`src/rtl/plot_arbiter.sv`:
```
// Arbitrates the single VGA write port between three player-cell requesters
// (each expanded to a 2x2 pixel burst) and a full-screen background clear sweep.
module plot_arbiter #(
    parameter int         GRID_W    = 80,
    parameter int         GRID_H    = 60,
    parameter logic [5:0] BG_COLOUR = 6'b000000
) (
    input  logic        CLOCK_50,
    input  logic        reset,
    input  logic [2:0]  req,
    input  logic [20:0] req_x,
    input  logic [17:0] req_y,
    input  logic [17:0] req_colour,
    output logic [2:0]  ack,
    input  logic        clear_start,
    output logic        clear_busy,
    output logic        clear_done,
    output logic [7:0]  x,
    output logic [6:0]  y,
    output logic [5:0]  colour,
    output logic        plot
);

    localparam logic [7:0] X_LAST = 8'(2 * GRID_W - 1);
    localparam logic [6:0] Y_LAST = 7'(2 * GRID_H - 1);
    localparam logic [6:0] GW     = 7'(GRID_W);
    localparam logic [5:0] GH     = 6'(GRID_H);

    typedef enum logic [1:0] {S_IDLE, S_DRAW, S_CLEAR} state_t;

    state_t      state_q;
    logic [1:0]  rr_q;
    logic [1:0]  pix_q;
    logic        pending_q;
    logic        inrange_q;
    logic [7:0]  bx_q;
    logic [6:0]  by_q;
    logic [7:0]  x_q;
    logic [6:0]  y_q;
    logic [5:0]  colour_q;
    logic        plot_q;
    logic [2:0]  ack_q;
    logic        busy_q;
    logic        done_q;

    logic        gnt_vld;
    logic [1:0]  gnt_idx;
    logic [6:0]  sel_x;
    logic [5:0]  sel_y;
    logic [5:0]  sel_col;
    logic        sel_in;
    logic [7:0]  clr_nx;
    logic [6:0]  clr_ny;
    logic        clr_nlast;

    function automatic logic [1:0] rr_idx(input logic [1:0] base, input int k);
        int s;
        s = int'(base) + k;
        if (s >= 3) s = s - 3;
        return 2'(s);
    endfunction

    // Walk the search order backwards so the nearest requester to rr_q wins.
    always_comb begin
        gnt_vld = 1'b0;
        gnt_idx = 2'd0;
        for (int k = 2; k >= 0; k--) begin
            if (req[rr_idx(rr_q, k)]) begin
                gnt_vld = 1'b1;
                gnt_idx = rr_idx(rr_q, k);
            end
        end
        sel_x   = req_x[7*gnt_idx +: 7];
        sel_y   = req_y[6*gnt_idx +: 6];
        sel_col = req_colour[6*gnt_idx +: 6];
        sel_in  = (sel_x < GW) && (sel_y < GH);
    end

    always_comb begin
        clr_nx = x_q + 8'd1;
        clr_ny = y_q;
        if (x_q == X_LAST) begin
            clr_nx = 8'd0;
            clr_ny = y_q + 7'd1;
        end
        clr_nlast = (clr_nx == X_LAST) && (clr_ny == Y_LAST);
    end

    always_ff @(posedge CLOCK_50) begin
        if (reset) begin
            state_q   <= S_IDLE;
            rr_q      <= 2'd0;
            pix_q     <= 2'd0;
            pending_q <= 1'b0;
            inrange_q <= 1'b0;
            bx_q      <= 8'd0;
            by_q      <= 7'd0;
            x_q       <= 8'd0;
            y_q       <= 7'd0;
            colour_q  <= 6'd0;
            plot_q    <= 1'b0;
            ack_q     <= 3'd0;
            busy_q    <= 1'b0;
            done_q    <= 1'b0;
        end else begin
            ack_q  <= 3'd0;
            done_q <= 1'b0;
            if (clear_start && state_q != S_CLEAR) pending_q <= 1'b1;

            case (state_q)
                S_IDLE: begin
                    plot_q <= 1'b0;
                    busy_q <= clear_start;
                    if (pending_q) begin
                        // Clear wins over player requests; first pixel goes out now.
                        state_q   <= S_CLEAR;
                        pending_q <= 1'b0;
                        busy_q    <= 1'b1;
                        x_q       <= 8'd0;
                        y_q       <= 7'd0;
                        colour_q  <= BG_COLOUR;
                        plot_q    <= 1'b1;
                    end else if (gnt_vld) begin
                        state_q   <= S_DRAW;
                        ack_q     <= 3'b001 << gnt_idx;
                        rr_q      <= (gnt_idx == 2'd2) ? 2'd0 : gnt_idx + 2'd1;
                        bx_q      <= {sel_x, 1'b0};
                        by_q      <= {sel_y, 1'b0};
                        x_q       <= {sel_x, 1'b0};
                        y_q       <= {sel_y, 1'b0};
                        colour_q  <= sel_col;
                        inrange_q <= sel_in;
                        plot_q    <= sel_in;
                        pix_q     <= 2'd1;
                    end
                end
                S_DRAW: begin
                    busy_q <= pending_q | clear_start;
                    // pix_q wraps to 0 after the fourth pixel: one tail cycle, then IDLE.
                    if (pix_q == 2'd0) begin
                        state_q <= S_IDLE;
                        plot_q  <= 1'b0;
                    end else begin
                        x_q    <= bx_q + {7'd0, pix_q[0]};
                        y_q    <= by_q + {6'd0, pix_q[1]};
                        plot_q <= inrange_q;
                        pix_q  <= pix_q + 2'd1;
                    end
                end
                S_CLEAR: begin
                    if (done_q) begin
                        state_q <= S_IDLE;
                        plot_q  <= 1'b0;
                        busy_q  <= 1'b0;
                    end else begin
                        x_q    <= clr_nx;
                        y_q    <= clr_ny;
                        plot_q <= 1'b1;
                        busy_q <= 1'b1;
                        done_q <= clr_nlast;
                    end
                end
                default: begin
                    state_q <= S_IDLE;
                    plot_q  <= 1'b0;
                end
            endcase
        end
    end

    assign ack        = ack_q;
    assign clear_busy = busy_q;
    assign clear_done = done_q;
    assign x          = x_q;
    assign y          = y_q;
    assign colour     = colour_q;
    assign plot       = plot_q;

endmodule

```
`config.mk`:
```
export PLATFORM = asap7
export DESIGN_NAME = plot_arbiter
export DESIGN_NICKNAME = d
export VERILOG_FILES = /design/src/rtl/plot_arbiter.sv
export SDC_FILE = /design/constraint.sdc
export NUM_CORES = 1
export LEC_CHECK = 0
export ABC_AREA = 1
export BUFFER_PORTS_ARGS = -buffer_cell BUFx2_ASAP7_75t_R
export CAP_MARGIN = 20
export CORE_MARGIN = 1
export CORE_UTILIZATION = 35
export CORNER = TC
export CTS_BUF_LIST = BUFx8_ASAP7_75t_R
export DETAILED_ROUTE_END_ITERATION = 7
export PLACE_DENSITY = 0.61
export SYNTH_ARGS = -nofsm -noshare
export SYNTH_HDL_FRONTEND = slang
export SYNTH_SLANG_ARGS = --single-unit
```
`constraint.sdc`:
```
# times in ps, capacitances in fF
create_clock -name CLOCK_50 -period 440 [get_ports CLOCK_50]
set_input_delay 44 -clock CLOCK_50 [delete_from_list [all_inputs] [get_ports CLOCK_50]]
set_output_delay 44 -clock CLOCK_50 [all_outputs]
set_load 3 [all_outputs]
```
==> metrics.csv, run 1 <==
metric,value,unit
"area leader, netlist",DFFHQNx1,
post-layout util,0.4327,
WL M2,413,um
Final nets,564,
post-synthesis sequential area ratio,0.2960,
f_max,2.804,GHz
footprint of the multi-input gates,28.34,sq um
area taken by flip-flops and latches,14.00,sq um
Hold Crit Class,input port to flop,
Peak VDD IR,2.408,mV
synthesis-stage register bit count,48,
post-CTS setup buffer count,0,
max cap viols,0,
crit path launch type,flop,
Worst EP arrival,401,ps
highest fanout seen on the critical path,14,
CTS tree,built,
Clk Tree Root Cell,BUFx8,
gate count after technology mapping,415,
CTS resizes,0,
area of the die,185.6,sq um
Fill cells,727,
GR Overflow Total,0,
asr flop ratio synth,0,
worst r2r path cells,10,
1st-pass router iterations,3,
worst clock skew,3.431,ps
TritonCTS Buffers,5,
Setup WS pre-CTS,80.66,ps
Clock Pin Slew Worst Setup and Hold Paths,19,ps
Crit Path Category,flop to flop,
setup_tns,0,ps
status,"complete, no violations",
H-tree Lvls,2,
vias in the first global route,3777,
Fin. Hold Viols,0,
fraction of layout cells with a size suffix above 1,0.4152,
Min-Delay Path Depth,3,
Post-Route WL,1119,um
hpwl dp,903,um
unique cell type count in the Yosys netlist,33,
Pleak,47.13,nW
routability congestion estimate from global placement,0.5574,
Mapped Area,47.28,sq um
boundary pin count,90,
pin count of the biggest net entering global routing,28,
initial core utilization,0.3608,
Hold WS,25.71,ps
Diodes inserted,0,
vias post-DR,3804,
minimum clock period,356.6,ps
RSZ-0062 raised after global routing,false,
core area,131.0,sq um
"antenna viol nets, final",0,
endpoints failing setup,0,
register-to-register setup slack,83,ps
Core Rows,42,
Post-CTS Hold Fix Bufs,0,
initial drt markers,64,
pwr/cell area,11710,nW/um^2
Worst-Margin Slew,184.1,ps
Clock Path Buffers,2,
die height,13.62,um
Max Slew Vio Count,0,
Syn Nets,478,
Port Buffer Count,89,
M3 WL,563,um
Synth Warn #,1,
first-pass GRT wire length,1781,um
Final Cycle Share,0.8106,
dominant cells by area after synthesis,"DFFHQNx1, OA21x2, AOI21x1",
Top Metal Used,M5,
# clock sinks,48,
syn avg cell area,0.1139,sq um
WL/cell,1.913,um
Die Width,13.62,um
Worst slew margin,0.4247,
Worst-Skew Late Latency,50,ps
M4 wire len,64,um
worst path required time,484,ps
GRT Total Usage,0.07623,
Synth top area share,0.2960,
CP Capture Type,flop,
P&R area growth vs syn,19.92,%
post-detailed-route DRC marker count,0,
Vias/cell,6.503,
final worst slack,83.35,ps
"Top FF cell, synth",DFFHQNx1,
sequential cells by signal, indices dropped and copies added, names as in the netlist, 2 cells and up:
name and cells:
rr_q 2, bx_q 7, x 8, state_q 2, y 7, pix_q 2, by_q 6, ack 3
colour 6
worst max-delay path: stages, from the launching register on:
cell	delay (ps)
DFFHQNx1	75
XOR2x2	40
NOR2x2	20
NOR2x1	21
OAI21x1	49
BUFx3	47
NAND2x1	15
AOI21x1	24
OAI21x1	20
NAND3x1	23
AOI21x1	11
synth_stat cells (2+ instances only):
library cell	instances
AOI21x1	30
DFFHQNx1	48
NAND2x1	24
NAND3x1	2
NOR2x1	32
OA21x2	43
AOI221x1	2
NOR2x2	4
AO21x1	39
XOR2x2	3
OA211x2	7
INVx2	3
AOI22x1	2
AND4x1	3
OA22x2	7
OAI21x1	13
INVx1	67
OAI22x1	3
OR3x1	6
AO221x1	2
AND2x2	30
BUFx2	17
AO32x1	6
AND3x1	12
BUFx3	2
per-stage QoR:
| stage | instances | total power [mW] | cell area [sq um] |
|---|---|---|---|
| 2_1_floorplan | 415 | 0.5135 | 47.28 |
| 3_3_place_gp | 578 | 0.5718 | 55.48 |
| 3_5_place_dp | 578 | 0.5739 | 55.48 |
| 4_1_cts | 585 | 0.6674 | 56.70 |
| 5_1_grt | 585 | 0.6895 | 56.70 |
| 6_report | 585 | 0.6638 | 56.70 |
per-layer routing:
layer | up-vias | track usage
M1 | 1547 | -
M2 | 1985 | 0.1541
M3 | 194 | 0.1633
M4 | 78 | 0.01618
M5 | 0 | 0.03633
M6 | 0 | 0
M7 | - | 0
logic make-up (layout without fill, tap and decap cells):
group / Yosys count / after routing / share of synthesized area
buffers and inverters: 92 / 178 / 0.1045
DFF: 48 / 48 / 0.2960
xor gates and xnor gates: 3 / 3 / 0.01018
AOI/OAI and AO/OA: 155 / 155 / 0.3577
and+or+nand+nor: 117 / 117 / 0.2316
cells in the final DEF (no fill, tap or decap), drive strengths merged:
master | netlist | layout
AOI221 | 2 | 2
AND2 | 30 | 30
AND4 | 3 | 3
OAI22 | 3 | 3
NAND2 | 25 | 25
NOR2 | 36 | 36
OA22 | 7 | 7
OAI21 | 13 | 13
AOI22 | 2 | 2
AO221 | 2 | 2
AO21 | 39 | 39
NAND3 | 3 | 3
OA211 | 7 | 7
OA21 | 43 | 43
BUF | 20 | 106
AND5 | 1 | 1
AOI21 | 30 | 30
OR3 | 6 | 6
DFFHQN | 48 | 48
INV | 72 | 72
AND3 | 12 | 12
AO22 | 1 | 1
AO32 | 6 | 6
OR2 | 1 | 1
XOR2 | 3 | 3
layout make-up:
type | count | area share
clock buffer | 7 | 0.02160
inverter | 72 | 0.05760
multi-input combinational | 275 | 0.4999
sequential | 48 | 0.2469
tap | 84 | 0.04320
timing repair buffer | 99 | 0.1309
power breakdown:
group	internal, mW	switching, mW
clock	0.0540	0.0425
combinational	0.155	0.198
sequential	0.187	0.0276
final timing paths:
path / from / end
max: rr_q[1] / plot
min: req_x[15] / bx_q[2]
max reg2reg: rr_q[1] / plot
min reg2reg: y[2] / y[2]
No activity file was read; power rests on OpenSTA's default activity.
==> run 2: changes to the inputs <==
Clock period 440 ps to 375 ps, I/O delays scaled along.
==> run 2 against run 1 <==
Against the previous run:
- critical endpoint is now y[4]
- largest power group unchanged
- die area unchanged
- clock power grew 5%
- via count grew 0.60%
- highest routed layer unchanged
- register-to-register slack lost 45 ps
==> metrics.csv, run 2 (synthesized netlist as in run 1, its figures left out) <==
metric,value,unit
Final Instance Area,56.61,sq um
WL/cell,1.947,um
endpoints failing setup,0,
Final Cycle Share,0.8968,
M4 wire len,73,um
GR Util M2,0.1552,
DP Cell Count,579,
minimum clock period,336.3,ps
M3 Use GR,0.1628,
initial drt markers,49,
RSZ-0062 raised after global routing,false,
hpwl dp,908.8,um
Fin. Hold Viols,0,
CP Capture Type,flop,
Pleak,46.88,nW
initial core utilization,0.3608,
boundary pin count,90,
Most Crowded Layer GR,M3,
"most common cell after layout, fill and taps aside",BUFx2,
Peak VDD IR,2.737,mV
P&R area growth vs syn,19.73,%
CTS tree,built,
Worst-Skew Late Latency,50,ps
Post-CTS Hold Fix Bufs,0,
setup_tns,0,ps
Diodes inserted,0,
Vias/cell,6.520,
GRT Total Usage,0.07733,
Clk Tree Root Cell,BUFx8,
Fill cells,704,
core area,131.0,sq um
fraction of layout cells with a size suffix above 1,0.4155,
worst path required time,413,ps
M4 Track Usage GR,0.02318,
1st-pass router iterations,4,
Worst-Margin Slew,135.6,ps
post-detailed-route DRC marker count,0,
vias post-DR,3827,
Die Width,13.62,um
GR Overflow Total,0,
highest fanout seen on the critical path,6,
vias in the first global route,3719,
Layout Cells excl Fill,587,
H-tree Lvls,2,
TritonCTS Buffers,5,
M3 WL,575,um
Worst slew margin,0.5763,
worst clock skew,2.654,ps
area of the die,185.6,sq um
post-CTS setup buffer count,0,
Crit Path Category,flop to flop,
Clock Path Buffers,2,
max cap viols,0,
Core Rows,42,
pwr/cell area,13570,nW/um^2
crit path launch type,flop,
Port Buffer Count,89,
total design power,0.7682,mW
status,"complete, no violations",
Worst EP arrival,375,ps
# clock sinks,48,
routability congestion estimate from global placement,0.5742,
"antenna viol nets, final",0,
die height,13.62,um
WL M2,416,um
Post-Route WL,1143,um
CTS resizes,0,
"commonest cells after routing, fill and taps aside","BUFx2, INVx1, DFFHQNx1",
first-pass GRT wire length,1789,um
pin count of the biggest net entering global routing,26,
f_max,2.974,GHz
max reg flops,8,
Max Slew Vio Count,0,
dpl cell area,55.56,sq um
Hold Crit Class,input port to flop,
Final nets,565,
Clock Pin Slew Worst Setup and Hold Paths,18,ps
[run 2: where the power goes]
| group | switching (mW) | total, mW | internal (mW) |
|---|---|---|---|
| clock network | 0.0533 | 0.101 | 0.0479 |
| logic | 0.232 | 0.416 | 0.183 |
| registers | 0.0324 | 0.251 | 0.219 |
[run 2: worst paths after layout]
check	cells after the start	slack (ps)	start	end
max reg2reg	11	39	x[0]	y[4]
min	3	18	req_x[14]	bx_q[1]
max	11	39	x[0]	y[4]
min reg2reg	2	65	bx_q[7]	x[7]
[run 2: stage by stage]
stage | utilization | hold slack, ps | worst slack (ps)
after floorplan | - | 50.84 | 49.82
after global placement | 0.4240 | 65.94 | 43.84
after detailed placement | 0.4240 | 66.01 | 37.77
after CTS | 0.4320 | 18.39 | 41.08
after global routing | 0.4320 | 18.11 | 22.29
final | 0.4320 | 18.34 | 38.71
[run 2: layout make-up]
cell class	count	area [sq um]	area share
Sequential cell	48	14.00	0.2472
Inverter	72	3.266	0.05769
Clock buffer	5	0.8748	0.01545
Tap cell	84	2.449	0.04327
Clock inverter	3	0.1750	0.003090
Timing Repair Buffer	100	7.509	0.1326
Multi-Input combinational cell	275	28.34	0.5006
[run 2: worst max-delay path: stages (launching register included)]
cell and delay, ps:
DFFHQNx1 74, NOR2x2 25, AND3x1 24, NAND2x1 25
NOR2x1 22, NAND2x1 23, NOR2x1 21, NAND2x1 28
NOR2x2 27, AOI21x1 19, OAI22x1 17, AOI21x1 15
[run 2: per-layer routing]
metal | vias to the layer above | share of wire
M1 | 1550 | -
M4 | 72 | 0.064
M3 | 200 | 0.50
M5 | 0 | 0.068
M2 | 2005 | 0.36
M6 | 0 | 0
M7 | - | 0
==> run 3: changes to the inputs <==
Settings changed: CORE_UTILIZATION 35 to 31, MAX_ROUTING_LAYER set to M5, PLACE_DENSITY 0.61 to 0.56.
==> run 3 against run 2 <==
Against the previous run:
- sequential share of layout area decreased by 0.089 points
- via count is 1.8% lower
- register-to-register slack hardly changed
- combinational power barely moved
- critical endpoint is now plot
- largest cell class unchanged
- largest power group unchanged
- highest routed layer unchanged
==> metrics.csv, run 3 (synthesized netlist as in run 1, its figures left out) <==
metric,value,unit
Hold WS,18.57,ps
Crit Path Category,flop to flop,
vias post-DR,3760,
WL/cell,1.914,um
Core Rows,45,
crit path launch type,flop,
setup_tns,0,ps
Pleak,46.88,nW
Max Slew Vio Count,0,
post-CTS setup buffer count,0,
status,"complete, no violations",
Worst EP arrival,374,ps
Fin. Hold Viols,0,
hpwl dp,918.6,um
Clk Tree Root Cell,BUFx8,
Clock Pin Slew Worst Setup and Hold Paths,18,ps
H-tree Lvls,2,
f_max,2.972,GHz
"commonest cells after routing, fill and taps aside","BUFx2, INVx1, DFFHQNx1",
"antenna viol nets, final",0,
max reg flops,8,
highest fanout seen on the critical path,17,
TritonCTS Buffers,5,
CTS resizes,0,
Vias/cell,6.330,
Port Buffer Count,89,
Worst-Skew Late Latency,51,ps
worst path required time,413,ps
boundary pin count,90,
minimum clock period,336.5,ps
routability congestion estimate from global placement,0.5817,
"most common cell after layout, fill and taps aside",BUFx2,
max cap viols,0,
Clock Path Buffers,2,
# clock sinks,48,
first-pass GRT wire length,1830,um
core area,149.6,sq um
1st-pass router iterations,2,
vias in the first global route,3698,
initial drt markers,80,
pin count of the biggest net entering global routing,25,
Diodes inserted,0,
Post-Route WL,1137,um
CTS tree,built,
Worst slew margin,0.5852,
Post-CTS Hold Fix Bufs,0,
Peak VDD IR,2.684,mV
worst clock skew,3.691,ps
CP Capture Type,flop,
endpoints failing setup,0,
P&R area growth vs syn,20.17,%
Final Cycle Share,0.8974,
pwr/cell area,13540,nW/um^2
Final nets,566,
Worst-Margin Slew,132.7,ps
GRT Total Usage,0.08946,
post-detailed-route DRC marker count,0,
initial core utilization,0.3161,
RSZ-0062 raised after global routing,false,
area of the die,205.9,sq um
GR Overflow Total,0,
die height,14.35,um
Die Width,14.35,um
Hold Crit Class,input port to flop,
fraction of layout cells with a size suffix above 1,0.4167,
run 3: cell count changes in the layout (fill, tap and decap cells not counted), sizes merged:
cell,delta
BUF,+1
run 3: routing by layer:
layer / vias to the layer above / wire length, um / GRT usage / share of wire
M1: 1552 / - / - / -
M2: 1974 / 431 / 0.1371 / 0.38
M3: 161 / 593 / 0.1494 / 0.52
M4: 73 / 47 / 0.01561 / 0.041
M5: 0 / 65 / 0.03054 / 0.057
M6: 0 / 0 / - / 0
M7: - / 0 / - / 0
run 3: path summary, 6_finish.rpt:
kind	start	end	slack [ps]	cells past startpoint
worst max-delay path	rr_q[1]	plot	38	11
worst min register to register	bx_q[7]	x[7]	65	2
worst min-delay path	req_x[15]	bx_q[2]	19	3
worst max register to register	rr_q[1]	plot	38	11
run 3: power by group:
part	internal [mW]	leakage, nW	switching (mW)
sequential	0.219	10.8	0.0327
clock	0.0479	1.35	0.0535
combinational	0.184	34.7	0.233
run 3: metrics by stage:
stage	util	std cells	total power, mW	worst slack (ps)	area [sq um]
2_1_floorplan	-	415	0.6025	49.82	47.28
3_3_place_gp	0.3728	586	0.6746	39.11	55.77
3_5_place_dp	0.3728	586	0.6769	34.03	55.77
4_1_cts	0.3798	594	0.7755	35.74	56.82
5_1_grt	0.3798	594	0.8016	21.35	56.82
6_report	0.3798	594	0.7693	38.49	56.82
run 3: critical path, cell delays in order (launching register included):
cell      delay, ps
DFFHQNx1         75
XOR2x2           48
NOR2x2           19
NOR2x1           20
OAI21x1          13
BUFx3            34
AND2x2           29
OAI21x1          18
NOR2x1           17
NAND2x1          22
NAND3x1          14
AOI21x1          13
run 3: area by class of cell:
class / instances / area [sq um]
Multi-Input combinational cell: 275 / 28.34
Sequential cell: 48 / 14.00
Clock inverter: 3 / 0.1750
Clock buffer: 5 / 0.8748
Timing Repair Buffer: 101 / 7.538
Fill cell: 753 / 92.77
Tap cell: 90 / 2.624
Inverter: 72 / 3.266
